File: src/rtl/led_fade_pwm.sv
// PWM LED driver with a linear comet-tail fade: lit channels jump to full brightness and decay after going dark.
// Optional build macro LED_FADE_GAMMA_EN swaps the linear compare level for a squared perceptual curve.
module led_fade_pwm #(
  parameter int unsigned N_LED      = 16,
  parameter int unsigned BW         = 4,
  parameter int unsigned PWM_DIV    = 1000,
  parameter int unsigned DECAY_DIV  = 2_500_000,
  parameter int unsigned DECAY_STEP = 1
) (
  input  logic             clk,
  input  logic             rst,
  input  logic             en,
  input  logic [N_LED-1:0] led_in,
  output logic [N_LED-1:0] led_out,
  output logic             pwm_wrap
);

  localparam int PRE_W = (PWM_DIV > 1) ? $clog2(PWM_DIV) : 1;
  localparam int DEC_W = (DECAY_DIV > 1) ? $clog2(DECAY_DIV) : 1;

  localparam logic [BW-1:0]    MAX      = {BW{1'b1}};
  localparam logic [BW-1:0]    PWM_LAST = MAX - 1'b1;
  localparam logic [BW-1:0]    STEP     = BW'(DECAY_STEP);
  localparam logic [PRE_W-1:0] PRE_LAST = PRE_W'(PWM_DIV - 1);
  localparam logic [DEC_W-1:0] DEC_LAST = DEC_W'(DECAY_DIV - 1);

  logic [PRE_W-1:0] pre_cnt;
  logic [BW-1:0]    pwm_cnt;
  logic [DEC_W-1:0] dec_cnt;
  logic             slice_tick;
  logic             decay_tick;
  logic [BW-1:0]    lvl [N_LED];
  logic [BW-1:0]    eff [N_LED];
  logic [N_LED-1:0] cmp;

  assign slice_tick = (pre_cnt == PRE_LAST);
  assign decay_tick = (dec_cnt == DEC_LAST);

  // Timebase: all three counters free-run regardless of en so bypass never disturbs the PWM phase.
  always_ff @(posedge clk or posedge rst) begin
    if (rst) begin
      pre_cnt  <= '0;
      pwm_cnt  <= '0;
      dec_cnt  <= '0;
      pwm_wrap <= 1'b0;
    end else begin
      pre_cnt  <= slice_tick ? '0 : pre_cnt + 1'b1;
      dec_cnt  <= decay_tick ? '0 : dec_cnt + 1'b1;
      pwm_wrap <= slice_tick && (pwm_cnt == PWM_LAST);
      if (slice_tick) begin
        pwm_cnt <= (pwm_cnt == PWM_LAST) ? '0 : pwm_cnt + 1'b1;
      end
    end
  end

  // Brightness: a lit input reloads full scale even on a decay tick; decay saturates at zero.
  always_ff @(posedge clk or posedge rst) begin
    if (rst) begin
      for (int i = 0; i < int'(N_LED); i++) begin
        lvl[i] <= '0;
      end
    end else begin
      for (int i = 0; i < int'(N_LED); i++) begin
        if (!en) begin
          lvl[i] <= '0;
        end else if (led_in[i]) begin
          lvl[i] <= MAX;
        end else if (decay_tick) begin
          lvl[i] <= (lvl[i] <= STEP) ? '0 : lvl[i] - STEP;
        end
      end
    end
  end

`ifdef LED_FADE_GAMMA_EN
  function automatic logic [BW-1:0] gamma_of(input logic [BW-1:0] l);
    logic [2*BW-1:0] sq;
    sq = {{BW{1'b0}}, l} * {{BW{1'b0}}, l};
    if (l == MAX) begin
      return MAX;
    end
    return BW'(sq >> BW);
  endfunction

  always_comb begin
    for (int i = 0; i < int'(N_LED); i++) begin
      eff[i] = gamma_of(lvl[i]);
    end
  end
`else
  always_comb begin
    for (int i = 0; i < int'(N_LED); i++) begin
      eff[i] = lvl[i];
    end
  end
`endif

  // Full scale beats every slice value (max MAX-1), so lvl == MAX is steady on and lvl == 0 steady off.
  always_comb begin
    cmp = '0;
    for (int i = 0; i < int'(N_LED); i++) begin
      cmp[i] = (eff[i] > pwm_cnt);
    end
  end

  always_ff @(posedge clk or posedge rst) begin
    if (rst) begin
      led_out <= '0;
    end else begin
      led_out <= en ? cmp : led_in;
    end
  end

endmodule

File: config.mk
export PLATFORM = asap7
export DESIGN_NAME = led_fade_pwm
export DESIGN_NICKNAME = d
export VERILOG_FILES = /design/src/rtl/led_fade_pwm.sv
export SDC_FILE = /design/constraint.sdc
export NUM_CORES = 1
export LEC_CHECK = 0
export ABC_CLOCK_PERIOD_IN_PS = 558
export CAP_MARGIN = 20
export CORE_ASPECT_RATIO = 0.8
export CORE_MARGIN = 0.75
export CORE_UTILIZATION = 57
export CORNER = BC
export DETAILED_ROUTE_END_ITERATION = 6
export DONT_BUFFER_PORTS = 1
export GPL_TIMING_DRIVEN = 0
export PLACE_DENSITY = 0.72
export SLEW_MARGIN = 20
export SYNTH_ARGS = -nofsm -noshare
export SYNTH_HDL_FRONTEND = slang
export SYNTH_SLANG_ARGS = --single-unit
File: constraint.sdc
# times in ps, capacitances in fF
create_clock -name clk -period 558 [get_ports clk]
set_input_delay 0 -clock clk [delete_from_list [all_inputs] [get_ports clk]]
set_output_delay 0 -clock clk [all_outputs]
set_load 1 [all_outputs]
After elaboration in Yosys (flattened, before gate mapping)
Index checks and enable logic that the tools add are counted.
W data, S select, Z words.
- register bits after elaboration: 117
- input port bits: 19
- output and inout port bits: 17
- logic and storage cells: 160
- add/subtract/negate cells: 19
- $lt $le $gt $ge: 32
- equal/unequal tests: 19
- multiplexer cells: 68
- reduce and logical (&&, ||, !) cells: 1
- operator list (kind ; number):
    $mux W4 ; 65
    $gt A4 B4 Y1 ; 16
    $le A4 B1 Y1 const B ; 16
    $sub A4 B1 Y4 const B ; 16
    $ne A3 B1 Y1 const B ; 16
    $add A22 B1 Y22 const B ; 1
    $eq A22 B22 Y1 const B ; 1
    $mux W22 ; 1
    $mux W16 ; 1
    $add A10 B1 Y10 const B ; 1
    $eq A10 B10 Y1 const B ; 1
    $mux W10 ; 1
    $add A4 B1 Y4 const B ; 1
    $eq A4 B4 Y1 const B ; 1
    $logic_and A1 B1 Y1 ; 1

Logic depth before layout (Yosys ltp)
Gate-level depths: netlist (run 1).
- depth after elaboration: 5
- depth in mapped cells: 8
- gate-level depth less buffers: 5

Worst setup path after synthesis (run 1)
Ideal clock, no wire load.
- path type: reg2reg
- from: register dec_cnt[0]
- to: register lvl (netlist bit eff[51])
- library setup time: 5.9 ps
- data arrival time: 248.0 ps
- required time: 552.1 ps
- setup slack: 304.1 ps
- stages on the path, launching flop included: 9
- buffers on the path: 3
- period minus slack after synthesis: 253.9 ps
- cells stage by stage: DFFASRHQNx1 > OR5x1 > BUFx3 > OR5x1 > OR3x1 > BUFx6f > BUFx6f > OR5x1 > OA211x2
- cells in the longest elaborated chain, start to end: 2
- ends and longest elaborated chain (element ; line ; text):
    from (decl) ; 29 ; logic [DEC_W-1:0] dec_cnt;
    from (signal assigned) ; 48 ; dec_cnt <= decay_tick ? '0 : dec_cnt + 1'b1;
    $eq A22 B22 Y1 ; 37 ; assign decay_tick = (dec_cnt == DEC_LAST);
    $ne A3 B1 Y1 (no line) ; -- ;
    to (signal, indexed assignment) ; 69 ; lvl[i] <= (lvl[i] <= STEP) ? '0 : lvl[i] - STEP;
    to (decl) ; 32 ; logic [BW-1:0] lvl [N_LED];
No other way between the ends.
A chain may end at the register's enable or synchronous reset.

Worst setup path in the final report (run 1)
- from: register dec_cnt[0]
- to: register lvl (netlist bit eff[32])
The elaborated chain is that of the path after synthesis.

==> metrics.txt, run 1 <==
# TYPE chip_impl_metric gauge
chip_impl_metric{name="cts_buffer_depth",unit=""} 2
chip_impl_metric{name="syn2layout_area_growth",unit="%"} 19.4
chip_impl_metric{name="area_fraction_of_the_dominant_cell_type_after_synthesis",unit=""} 0.430
chip_impl_info{name="synth_top_cells_by_area",value="DFFASRHQNx1 43%, AND3x1 6.5%, OR3x1 4.9%"} 1
chip_impl_metric{name="ctsHtreeMaxLevel",unit=""} 4
chip_impl_metric{name="first_global_vias",unit=""} 7432
chip_impl_info{name="setup.worst_path.end_class",value="register"} 1
chip_impl_metric{name="postLayoutSetupSlackWorst",unit="ps"} 267
chip_impl_info{name="crit-reg2reg-launch",value="dec_cnt[0]"} 1
chip_impl_metric{name="wl_per_cell",unit="um"} 2.31
chip_impl_metric{name="grt_first_pass_wirelength",unit="mm"} 3.84
chip_impl_metric{name="peak_vdd_ir",unit="uV"} 2890
chip_impl_metric{name="tightestPinTransition",unit="ps"} 147
chip_impl_metric{name="port_buffers",unit=""} 0
chip_impl_metric{name="yosysWarningCount",unit=""} 1
chip_impl_info{name="cell_with_the_most_instances_after_synthesis",value="DFFASRHQNx1"} 1
chip_impl_metric{name="worstSetupPathDepth",unit=""} 9
chip_impl_metric{name="synthDistinctLibCells",unit=""} 29
chip_impl_metric{name="drv.max_cap_violation_count",unit=""} 0
chip_impl_metric{name="yosysSeqAreaShare",unit=""} 0.430
chip_impl_metric{name="post-dp-hpwl",unit="mm"} 1.63
chip_impl_info{name="worst_setup_path_startpoint",value="dec_cnt[0]"} 1
chip_impl_metric{name="setup.reg_to_reg.worst_slack",unit="ps"} 267
chip_impl_metric{name="post-route-period-util",unit=""} 0.521
chip_impl_metric{name="fmaxAchievable",unit="GHz"} 3.44
chip_impl_metric{name="floorplan.initialDensity",unit=""} 0.578
chip_impl_info{name="critPathSlowestCell",value="DFFASRHQNx1"} 1
chip_impl_info{name="worst_path_cell_chain",value="OR5x1 > BUFx3 > OR5x1 > OR3x1 > BUFx6f > BUFx3 > OA211x2 > AOI211x1 > BUFx2"} 1
chip_impl_metric{name="tot_gr_track_use",unit=""} 0.137
chip_impl_metric{name="dp_slack",unit="ps"} 286
chip_impl_metric{name="final-setup-viol-count",unit=""} 0
chip_impl_metric{name="post_cts.repair.setup_buffers",unit=""} 0
chip_impl_metric{name="worst-r2r-cell-count",unit=""} 9
chip_impl_metric{name="required",unit="ps"} 606
chip_impl_metric{name="report.final.slew_viol_count",unit=""} 0
chip_impl_metric{name="async_reset_ff_frac",unit=""} 1.00
chip_impl_metric{name="postSynthRegisterBits",unit=""} 117
chip_impl_metric{name="fin_area",unit="um^2"} 123
chip_impl_metric{name="worst-endpoint-arrival",unit="ps"} 339
chip_impl_info{name="rsz0062_at_grt",value="false"} 1
chip_impl_metric{name="wirelength",unit="mm"} 2.49
chip_impl_metric{name="die_y",unit="um"} 13.5
chip_impl_metric{name="crit_path_max_incr_delay",unit="ps"} 54
chip_impl_metric{name="critical_path.n_buffers_inverters",unit=""} 4
chip_impl_metric{name="clkSlewWorstSetupHoldPaths",unit="ps"} 12
chip_impl_metric{name="final-hold-violation-count",unit=""} 0
chip_impl_info{name="synth.cells.most_frequent",value="117 x DFFASRHQNx1, 96 x INVx1, 77 x AND3x1, 58 x OR3x1, 53 x BUFx2"} 1
chip_impl_metric{name="cts.sinks",unit=""} 117
chip_impl_metric{name="floorplan.core_area",unit="um^2"} 178
chip_impl_metric{name="power.static_leakage",unit="uW"} 0.0633
chip_impl_info{name="clk_root_buffer_cell",value="BUFx4"} 1
chip_impl_metric{name="syn-cell-area",unit="um^2"} 103
chip_impl_metric{name="vias_per_cell",unit=""} 7.89
chip_impl_metric{name="cellPowerDensity",unit="nW/um^2"} 6340
chip_impl_metric{name="final_core_utilization",unit=""} 0.690
chip_impl_info{name="cts_tree",value="built"} 1
chip_impl_metric{name="dr_total_vias",unit=""} 8476
chip_impl_metric{name="fillers",unit=""} 894
chip_impl_metric{name="i_o_pins",unit=""} 36
chip_impl_metric{name="diodes",unit=""} 0
chip_impl_metric{name="detailedRoute.firstIterationViolations",unit=""} 243
chip_impl_metric{name="place_congestion",unit=""} 0.578
chip_impl_metric{name="setup_skew_after_layout",unit="ps"} 5.32
chip_impl_metric{name="placed_area",unit="um^2"} 111
chip_impl_metric{name="synthCells",unit=""} 749
chip_impl_info{name="worst-setup-path-type",value="register to register"} 1
chip_impl_metric{name="proportion_of_layout_cells_with_a_drive_suffix_above_1",unit=""} 0.279
chip_impl_metric{name="die_ar",unit="um^2"} 224
chip_impl_info{name="status",value="complete, no violations"} 1
chip_impl_info{name="cp-start-kind",value="register"} 1
chip_impl_info{name="worst_path_dominant_cell_family",value="simple AND/OR/NAND/NOR gates"} 1
chip_impl_info{name="cp-endpoint",value="eff[32]"} 1
chip_impl_info{name="synth_top_flop_cell",value="DFFASRHQNx1"} 1
chip_impl_info{name="r2r-end",value="eff[32]"} 1
chip_impl_metric{name="routed_antenna_nets",unit=""} 0
chip_impl_metric{name="worst_hold_slack",unit="ps"} 1.85
chip_impl_info{name="synth_largest_area_cell",value="DFFASRHQNx1"} 1
chip_impl_metric{name="cts_inserted_buffers",unit=""} 17
chip_impl_metric{name="nNetsFinal",unit=""} 994
chip_impl_metric{name="grt_max_degree",unit=""} 50
chip_impl_metric{name="detail_route.first_pass.iterations",unit=""} 6
chip_impl_metric{name="layout_min_cycle_time",unit="ps"} 291
chip_impl_metric{name="timing.slew.headroom",unit=""} 0.542
chip_impl_info{name="min-delay-path-class",value="input port to register"} 1
chip_impl_metric{name="rows",unit=""} 44
chip_impl_metric{name="drt_drc_violations_left",unit=""} 0
chip_impl_metric{name="setup_tns_after_final_layout",unit="ps"} 0
chip_impl_metric{name="die-width",unit="um"} 16.5
chip_impl_metric{name="crit_fanout",unit=""} 10
chip_impl_metric{name="clock_latency",unit="ps"} 64
chip_impl_metric{name="gr-total-overflow",unit=""} 0
chip_impl_metric{name="synthesis.area_per_instance",unit="um^2"} 0.138
-- area by class of cell --
type                            count  area, um^2  area share
Clock inverter                      6       0.467     0.00379
Sequential cell                   117        44.4       0.360
Multi-Input combinational cell    476        49.9       0.406
Inverter                           96        4.23      0.0344
Tap cell                           88        2.57      0.0208
Timing Repair Buffer               91        7.13      0.0579
Tie cell                          117        5.12      0.0416
Buffer                             59        4.56      0.0371
Clock buffer                       24        4.72      0.0384
-- worst min-delay path: stages --
cell and delay, ps:
BUFx2 10, BUFx2 12, BUFx2 13, BUFx2 17
OA211x2 23
-- registers in the layout, summed over array words and instances, names as in the netlist --
| register | count |
|---|---|
| eff | 64 |
| pwm_wrap | 1 |
| led_out | 16 |
| pre_cnt | 10 |
| pwm_cnt | 4 |
| dec_cnt | 22 |
-- worst min-delay path by stage --
stage | start | to | slack (ps) | cells after the start
6_report | led_in[12] | eff[15] | 2 | 5
5_1_grt | led_in[6] | eff[39] | 0.1 | 5
4_1_cts | led_in[12] | eff[15] | 0.4 | 5
3_5_place_dp | led_in[8] | led_out[8] | 5 | 1
3_3_place_gp | led_in[5] | led_out[5] | 5 | 1
2_1_floorplan | led_in[15] | led_out[15] | 4 | 1
-- routing by layer --
layer,track usage,routed length [um],vias up
M5,0.0293,49,2
M6,0,0,0
M3,0.272,1210,716
M1,-,-,3010
M2,0.336,897,4671
M4,0.0338,331,77
M7,0,0,-
-- per-stage QoR --
step	power, uW	std cells
final	780	1074
after floorplan	374	865
after global routing	799	1074
after CTS	778	1074
after detailed placement	388	955
after global placement	386	953
-- repair_timing --
action                    CTS  global route
gates resized for setup     0             0
hold buffers               89             0
hold endpoints to repair  197             0
-- where the power goes --
part	total [uW]	internal (uW)	switching, uW
logic	135	62.0	72.5
clock network	377	241	136
registers	269	249	19.7
-- layout by cell type, fill, tap and decap left out --
| master | count |
|---|---|
| BUFx2 | 143 |
| DFFASRHQNx1 | 117 |
| TIEHIx1 | 117 |
| INVx1 | 95 |
| AND3x1 | 77 |
| OR3x1 | 58 |
| NAND2x1 | 49 |
| OA21x2 | 35 |
| AO22x1 | 27 |
| OR4x1 | 25 |
| OA211x2 | 25 |
| NOR2x1 | 21 |
| OAI21x1 | 19 |
| AO21x1 | 19 |
| AO221x1 | 18 |
| OR5x1 | 16 |
| AOI22x1 | 16 |
| BUFx10 | 16 |
| AND2x2 | 13 |
| XOR2x2 | 13 |
| AND5x1 | 11 |
| AND4x1 | 11 |
| OR2x2 | 5 |
| AOI21x1 | 5 |
| OAI22x1 | 5 |
| INVx3 | 5 |
| AOI211x1 | 4 |
| BUFx12 | 4 |
| BUFx3 | 3 |
| BUFx6f | 3 |
| XNOR2x2 | 3 |
| BUFx8 | 2 |
| INVx4 | 2 |
| BUFx16f | 2 |
| NOR3x1 | 1 |
| BUFx4 | 1 |
-- cells by family after synthesis --
logic type | share of synthesized area
simple gates | 0.257
other cells | 0.000424
buf+inv | 0.0850
compound gates | 0.203
xor+xnor | 0.0249
flops | 0.430
Power figures use the tool's default switching activity.
==> run 2: changes to the inputs <==
--- a/config.mk
+++ b/config.mk
@@ -5,7 +5,7 @@
 export SDC_FILE = /design/constraint.sdc
 export NUM_CORES = 1
 export LEC_CHECK = 0
-export ABC_CLOCK_PERIOD_IN_PS = 558
+export ABC_CLOCK_PERIOD_IN_PS = 265
 export CAP_MARGIN = 20
 export CORE_ASPECT_RATIO = 0.8
 export CORE_MARGIN = 0.75
@@ -14,7 +14,7 @@
 export DETAILED_ROUTE_END_ITERATION = 6
 export DONT_BUFFER_PORTS = 1
 export GPL_TIMING_DRIVEN = 0
-export PLACE_DENSITY = 0.72
+export PLACE_DENSITY = 0.75
 export SLEW_MARGIN = 20
 export SYNTH_ARGS = -nofsm -noshare
 export SYNTH_HDL_FRONTEND = slang
==> constraint.sdc (replaced) <==
# times in ps, capacitances in fF
create_clock -name clk -period 265 [get_ports clk]
set_input_delay 0 -clock clk [delete_from_list [all_inputs] [get_ports clk]]
set_output_delay 0 -clock clk [all_outputs]
set_load 1 [all_outputs]
==> metrics.txt, run 2 (synthesized netlist as in run 1, its figures left out) <==
# TYPE chip_impl_metric gauge
chip_impl_info{name="status",value="complete, no violations"} 1
chip_impl_metric{name="dr_total_vias",unit=""} 8282
chip_impl_metric{name="final-setup-viol-count",unit=""} 0
chip_impl_metric{name="cts_inserted_buffers",unit=""} 17
chip_impl_metric{name="timing.slew.headroom",unit=""} 0.571
chip_impl_metric{name="report.final.slew_viol_count",unit=""} 0
chip_impl_metric{name="syn2layout_area_growth",unit="%"} 20.2
chip_impl_metric{name="die_y",unit="um"} 13.5
chip_impl_metric{name="setup_tns_after_final_layout",unit="ps"} 0
chip_impl_info{name="mostFrequentLayoutCell",value="BUFx2"} 1
chip_impl_metric{name="clock_latency",unit="ps"} 63
chip_impl_metric{name="largest_register_ffs",unit=""} 64
chip_impl_metric{name="setup_skew_after_layout",unit="ps"} 4.72
chip_impl_info{name="min-delay-path-class",value="input port to asynchronous set/reset pin"} 1
chip_impl_info{name="rsz0062_at_grt",value="true"} 1
chip_impl_metric{name="port_buffers",unit=""} 0
chip_impl_metric{name="die-width",unit="um"} 16.5
chip_impl_info{name="worst-setup-path-type",value="register to register"} 1
chip_impl_metric{name="layout_min_cycle_time",unit="ps"} 261
chip_impl_metric{name="routed_antenna_nets",unit=""} 0
chip_impl_metric{name="wirelength",unit="mm"} 2.39
chip_impl_metric{name="floorplan.initialDensity",unit=""} 0.578
chip_impl_metric{name="final_core_utilization",unit=""} 0.695
chip_impl_metric{name="power.static_leakage",unit="uW"} 0.0649
chip_impl_metric{name="rows",unit=""} 44
chip_impl_metric{name="nNetsFinal",unit=""} 1000
chip_impl_metric{name="die_ar",unit="um^2"} 224
chip_impl_metric{name="detail_route.first_pass.iterations",unit=""} 4
chip_impl_metric{name="final-hold-violation-count",unit=""} 0
chip_impl_metric{name="post-route-period-util",unit=""} 0.985
chip_impl_metric{name="cellPowerDensity",unit="nW/um^2"} 13300
chip_impl_metric{name="drt_drc_violations_left",unit=""} 0
chip_impl_metric{name="gr-total-overflow",unit=""} 0
chip_impl_info{name="leading_cell_types_in_the_layout_fill_and_taps_excluded",value="144 x BUFx2, 117 x DFFASRHQNx1, 117 x TIEHIx1"} 1
chip_impl_metric{name="tightestPinTransition",unit="ps"} 137
chip_impl_metric{name="ctsHtreeMaxLevel",unit=""} 4
chip_impl_info{name="setup.worst_path.end_class",value="register"} 1
chip_impl_metric{name="required",unit="ps"} 320
chip_impl_metric{name="multi_input_comb_area",unit="um^2"} 49.9
chip_impl_info{name="clk_root_buffer_cell",value="BUFx4"} 1
chip_impl_metric{name="place_congestion",unit=""} 0.598
chip_impl_metric{name="detailedRoute.firstIterationViolations",unit=""} 269
chip_impl_metric{name="diodes",unit=""} 0
chip_impl_info{name="cts_tree",value="built"} 1
chip_impl_metric{name="area.sequential",unit="um^2"} 44.4
chip_impl_metric{name="proportion_of_layout_cells_with_a_drive_suffix_above_1",unit=""} 0.283
chip_impl_metric{name="cts_buffer_depth",unit=""} 2
chip_impl_metric{name="postLayoutSetupSlackWorst",unit="ps"} 3.86
chip_impl_metric{name="drv.max_cap_violation_count",unit=""} 0
chip_impl_metric{name="tot_gr_track_use",unit=""} 0.133
chip_impl_metric{name="vias_per_cell",unit=""} 7.67
chip_impl_metric{name="cts.sinks",unit=""} 117
chip_impl_metric{name="worst-endpoint-arrival",unit="ps"} 316
chip_impl_metric{name="fmaxAchievable",unit="GHz"} 3.83
chip_impl_metric{name="grt_max_degree",unit=""} 49
chip_impl_metric{name="wl_per_cell",unit="um"} 2.21
chip_impl_metric{name="first_global_vias",unit=""} 7426
chip_impl_metric{name="grt_first_pass_wirelength",unit="mm"} 3.77
chip_impl_metric{name="fillers",unit=""} 869
chip_impl_info{name="cp-start-kind",value="register"} 1
chip_impl_metric{name="crit_fanout",unit=""} 10
chip_impl_metric{name="post-dp-hpwl",unit="mm"} 1.57
chip_impl_metric{name="floorplan.core_area",unit="um^2"} 178
chip_impl_metric{name="total_power",unit="uW"} 1650
chip_impl_metric{name="dp_slack",unit="ps"} -3.82
chip_impl_metric{name="i_o_pins",unit=""} 36
chip_impl_metric{name="peak_vdd_ir",unit="uV"} 5540
chip_impl_metric{name="clkSlewWorstSetupHoldPaths",unit="ps"} 11
## run 2: routing by layer
metal	track usage	vias to the layer above	wire length (um)
M1	-	3022	-
M5	0.0295	5	45
M6	0	0	1
M3	0.261	723	1150
M4	0.0423	65	357
M7	0	-	0
M2	0.318	4467	838
## run 2: layout make-up
class                      instances  share of cell area
buffer                            59              0.0388
multi-input combinational        476               0.403
clock buffer                      29              0.0418
sequential                       117               0.358
clock inverter                     1            0.000706
inverter                          96              0.0341
timing repair buffer              97              0.0619
tie                              117              0.0413
tap                               88              0.0207
## run 2: final timing paths
| path | from | end | slack [ps] | depth (start not counted) |
|---|---|---|---|---|
| min | rst | led_out[4] | 0.07 | 5 |
| max reg2reg | dec_cnt[3] | eff[23] | 4 | 8 |
| max in group asynchronous | rst | eff[4] | 158 | 7 |
| min in group clk | led_in[11] | eff[19] | 2 | 5 |
| max | dec_cnt[3] | eff[23] | 4 | 8 |
| min reg2reg | pre_cnt[0] | pre_cnt[0] | 41 | 0 |
## run 2: worst max-delay path: stages, from the launching register on
cell and delay (ps):
DFFASRHQNx1 42, OR5x1 34, BUFx3 18, OR5x1 40
OR3x1 25, BUFx6f 17, BUFx12f 15, OR5x1 32
OA211x2 27
## run 2: report_power, final
part | switching, uW | total, uW | internal, uW
clock | 270 | 798 | 529
sequential | 42.2 | 567 | 524
combinational | 151 | 280 | 130
## run 2: stage by stage
| stage | instance area, um^2 | hold slack [ps] | instances |
|---|---|---|---|
| after global placement | 111 | 4.98 | 953 |
| after detailed placement | 111 | 5.11 | 955 |
| final | 124 | 0.0685 | 1080 |
| after CTS | 123 | 0.264 | 1077 |
| after global routing | 124 | 0.791 | 1080 |
| after floorplan | 108 | 4.43 | 865 |
## run 2: what timing repair did
| item | 4_1_cts | 5_1_grt |
|---|---|---|
| setup buffers | 4 | 3 |
| gates resized for setup | 0 | 3 |
| setup endpoints to repair | 26 | 22 |
| pin swaps | 1 | 4 |
| hold endpoints to repair | 166 | 0 |
| hold buffers | 88 | 0 |
==> run 3: changes to the inputs <==
==> constraint.sdc (replaced) <==
# times in ps, capacitances in fF
create_clock -name clk -period 265 [get_ports clk]
set_input_delay 13.25 -clock clk [delete_from_list [all_inputs] [get_ports clk]]
set_output_delay 13.25 -clock clk [all_outputs]
set_load 1 [all_outputs]
==> metrics.txt, run 3 (synthesized netlist as in run 1, its figures left out) <==
# TYPE chip_impl_metric gauge
chip_impl_info{name="leading_cell_types_in_the_layout_fill_and_taps_excluded",value="135 x BUFx2, 117 x DFFASRHQNx1, 117 x TIEHIx1"} 1
chip_impl_metric{name="die_y",unit="um"} 13.5
chip_impl_info{name="status",value="complete, no violations"} 1
chip_impl_metric{name="wirelength",unit="mm"} 2.41
chip_impl_metric{name="place_congestion",unit=""} 0.598
chip_impl_info{name="min-delay-path-class",value="input port to asynchronous set/reset pin"} 1
chip_impl_info{name="worst_setup_path_startpoint",value="dec_cnt[3]"} 1
chip_impl_metric{name="setup_skew_after_layout",unit="ps"} 4.72
chip_impl_metric{name="worst-r2r-cell-count",unit=""} 8
chip_impl_metric{name="ctsHtreeMaxLevel",unit=""} 4
chip_impl_metric{name="syn2layout_area_growth",unit="%"} 19.6
chip_impl_metric{name="gr-total-overflow",unit=""} 0
chip_impl_metric{name="floorplan.core_area",unit="um^2"} 178
chip_impl_metric{name="grt_first_pass_wirelength",unit="mm"} 3.78
chip_impl_metric{name="rows",unit=""} 44
chip_impl_metric{name="die-width",unit="um"} 16.5
chip_impl_metric{name="final-setup-viol-count",unit=""} 0
chip_impl_metric{name="layout_min_cycle_time",unit="ps"} 261
chip_impl_metric{name="crit_fanout",unit=""} 10
chip_impl_metric{name="largest_register_ffs",unit=""} 64
chip_impl_metric{name="timing.slew.headroom",unit=""} 0.598
chip_impl_metric{name="port_buffers",unit=""} 0
chip_impl_metric{name="post-dp-hpwl",unit="mm"} 1.57
chip_impl_metric{name="die_ar",unit="um^2"} 224
chip_impl_metric{name="proportion_of_layout_cells_with_a_drive_suffix_above_1",unit=""} 0.277
chip_impl_metric{name="diodes",unit=""} 0
chip_impl_metric{name="tightestPinTransition",unit="ps"} 129
chip_impl_info{name="cts_tree",value="built"} 1
chip_impl_metric{name="floorplan.initialDensity",unit=""} 0.578
chip_impl_info{name="setup.worst_path.end_class",value="register"} 1
chip_impl_metric{name="placed_area",unit="um^2"} 111
chip_impl_metric{name="clkSlewWorstSetupHoldPaths",unit="ps"} 11
chip_impl_info{name="rsz0062_at_grt",value="true"} 1
chip_impl_metric{name="cts.sinks",unit=""} 117
chip_impl_metric{name="peak_vdd_ir",unit="uV"} 5540
chip_impl_metric{name="cellPowerDensity",unit="nW/um^2"} 13300
chip_impl_metric{name="detailedRoute.firstIterationViolations",unit=""} 241
chip_impl_metric{name="detail_route.first_pass.iterations",unit=""} 4
chip_impl_metric{name="dr_total_vias",unit=""} 8309
chip_impl_info{name="worst_path_cell_chain",value="OR5x1 > BUFx3 > OR5x1 > OR3x1 > BUFx6f > BUFx2 > OA211x2 > AOI211x1"} 1
chip_impl_metric{name="fmaxAchievable",unit="GHz"} 3.83
chip_impl_metric{name="cts_inserted_buffers",unit=""} 17
chip_impl_info{name="worst-setup-path-type",value="register to register"} 1
chip_impl_metric{name="required",unit="ps"} 311
chip_impl_metric{name="cts_buffer_depth",unit=""} 2
chip_impl_metric{name="final_cells",unit=""} 1071
chip_impl_metric{name="wl_per_cell",unit="um"} 2.25
chip_impl_metric{name="worst-endpoint-arrival",unit="ps"} 307
chip_impl_metric{name="first_global_vias",unit=""} 7371
chip_impl_info{name="clk_root_buffer_cell",value="BUFx4"} 1
chip_impl_metric{name="drv.max_cap_violation_count",unit=""} 0
chip_impl_metric{name="report.final.slew_viol_count",unit=""} 0
chip_impl_info{name="critPathSlowestCell",value="DFFASRHQNx1"} 1
chip_impl_metric{name="grt_max_degree",unit=""} 49
chip_impl_metric{name="vias_per_cell",unit=""} 7.76
chip_impl_metric{name="nNetsFinal",unit=""} 991
chip_impl_metric{name="placedCellCount",unit=""} 955
chip_impl_metric{name="post-route-period-util",unit=""} 0.986
chip_impl_info{name="worst_path_dominant_cell_family",value="simple AND/OR/NAND/NOR gates"} 1
chip_impl_metric{name="tot_gr_track_use",unit=""} 0.133
chip_impl_metric{name="worstSetupPathDepth",unit=""} 8
chip_impl_metric{name="fin_area",unit="um^2"} 123
chip_impl_info{name="mostFrequentLayoutCell",value="BUFx2"} 1
chip_impl_info{name="cp-start-kind",value="register"} 1
chip_impl_metric{name="i_o_pins",unit=""} 36
chip_impl_metric{name="clock_latency",unit="ps"} 63
chip_impl_info{name="critical_path.most_common_cell",value="OR5x1"} 1
chip_impl_metric{name="drt_drc_violations_left",unit=""} 0
chip_impl_info{name="crit-reg2reg-launch",value="dec_cnt[3]"} 1
chip_impl_metric{name="power.static_leakage",unit="uW"} 0.0645
chip_impl_metric{name="final-hold-violation-count",unit=""} 0
chip_impl_metric{name="routed_antenna_nets",unit=""} 0
chip_impl_metric{name="critical_path.n_buffers_inverters",unit=""} 3
chip_impl_metric{name="crit_path_max_incr_delay",unit="ps"} 42
## run 3: cell count changes in the layout (fill, tap and decap cells not counted), sizes merged
| cell | delta |
|---|---|
| BUF | -9 |
## run 3: final timing paths
kind,end,slack (ps)
worst min-delay path,dec_cnt[13],4
worst max register to register,eff[40],4
worst max-delay path,eff[40],4
min in group clk,eff[28],7
worst min register to register,pre_cnt[0],41
max in group asynchronous,eff[4],204
## run 3: per-stage QoR
stage                     worst slack (ps)  TNS [ps]  power [uW]  utilization  hold WS [ps]
final                                 3.66         0        1640        0.691          3.56
after global routing                 -1.45     -5.26        1680        0.691          3.46
after CTS                            0.317         0        1640        0.688         0.147
after detailed placement             -3.82     -48.8         816        0.625          18.4
after global placement               -20.2     -1596         812        0.621          18.2
after floorplan                       11.1         0         788            -          17.7
## run 3: metal layers
layer | part of all wire | vias to the layer above | wire, um | track usage
M7 | 0 | - | 0 | 0
M6 | 0 | 0 | 0 | 0
M5 | 0.020 | 0 | 48 | 0.0289
M4 | 0.15 | 67 | 354 | 0.0421
M1 | - | 3004 | - | -
M2 | 0.35 | 4492 | 852 | 0.320
M3 | 0.48 | 746 | 1150 | 0.261
## run 3: cell type report
type                            instances  area [um^2]
Tie cell                              117         5.12
Fill cell                             874         55.1
Inverter                               96         4.23
Multi-Input combinational cell        476         49.9
Tap cell                               88         2.57
Clock inverter                          1       0.0875
Buffer                                 59         4.81
Sequential cell                       117         44.4
Clock buffer                           29         5.18
Timing Repair Buffer                   88         7.01
## run 3: tightest hold or removal path: stages
cell and delay, ps:
BUFx2 10, BUFx2 12, BUFx2 14, INVx3 4, BUFx2 14, BUFx16f 17
## run 3: power breakdown
group / internal (uW) / switching, uW / total [uW]
registers: 524 / 42.2 / 567
logic: 127 / 150 / 277
clock network: 529 / 269 / 798
total: 1180 / 461 / 1640
## run 3: timing repair
action | 4_1_cts | 5_1_grt
hold buffers | 77 | 2
setup buffers | 4 | 3
setup endpoints to repair | 26 | 22
hold endpoints to repair | 137 | 5
gates resized for setup | 0 | 3
pin swaps | 1 | 4
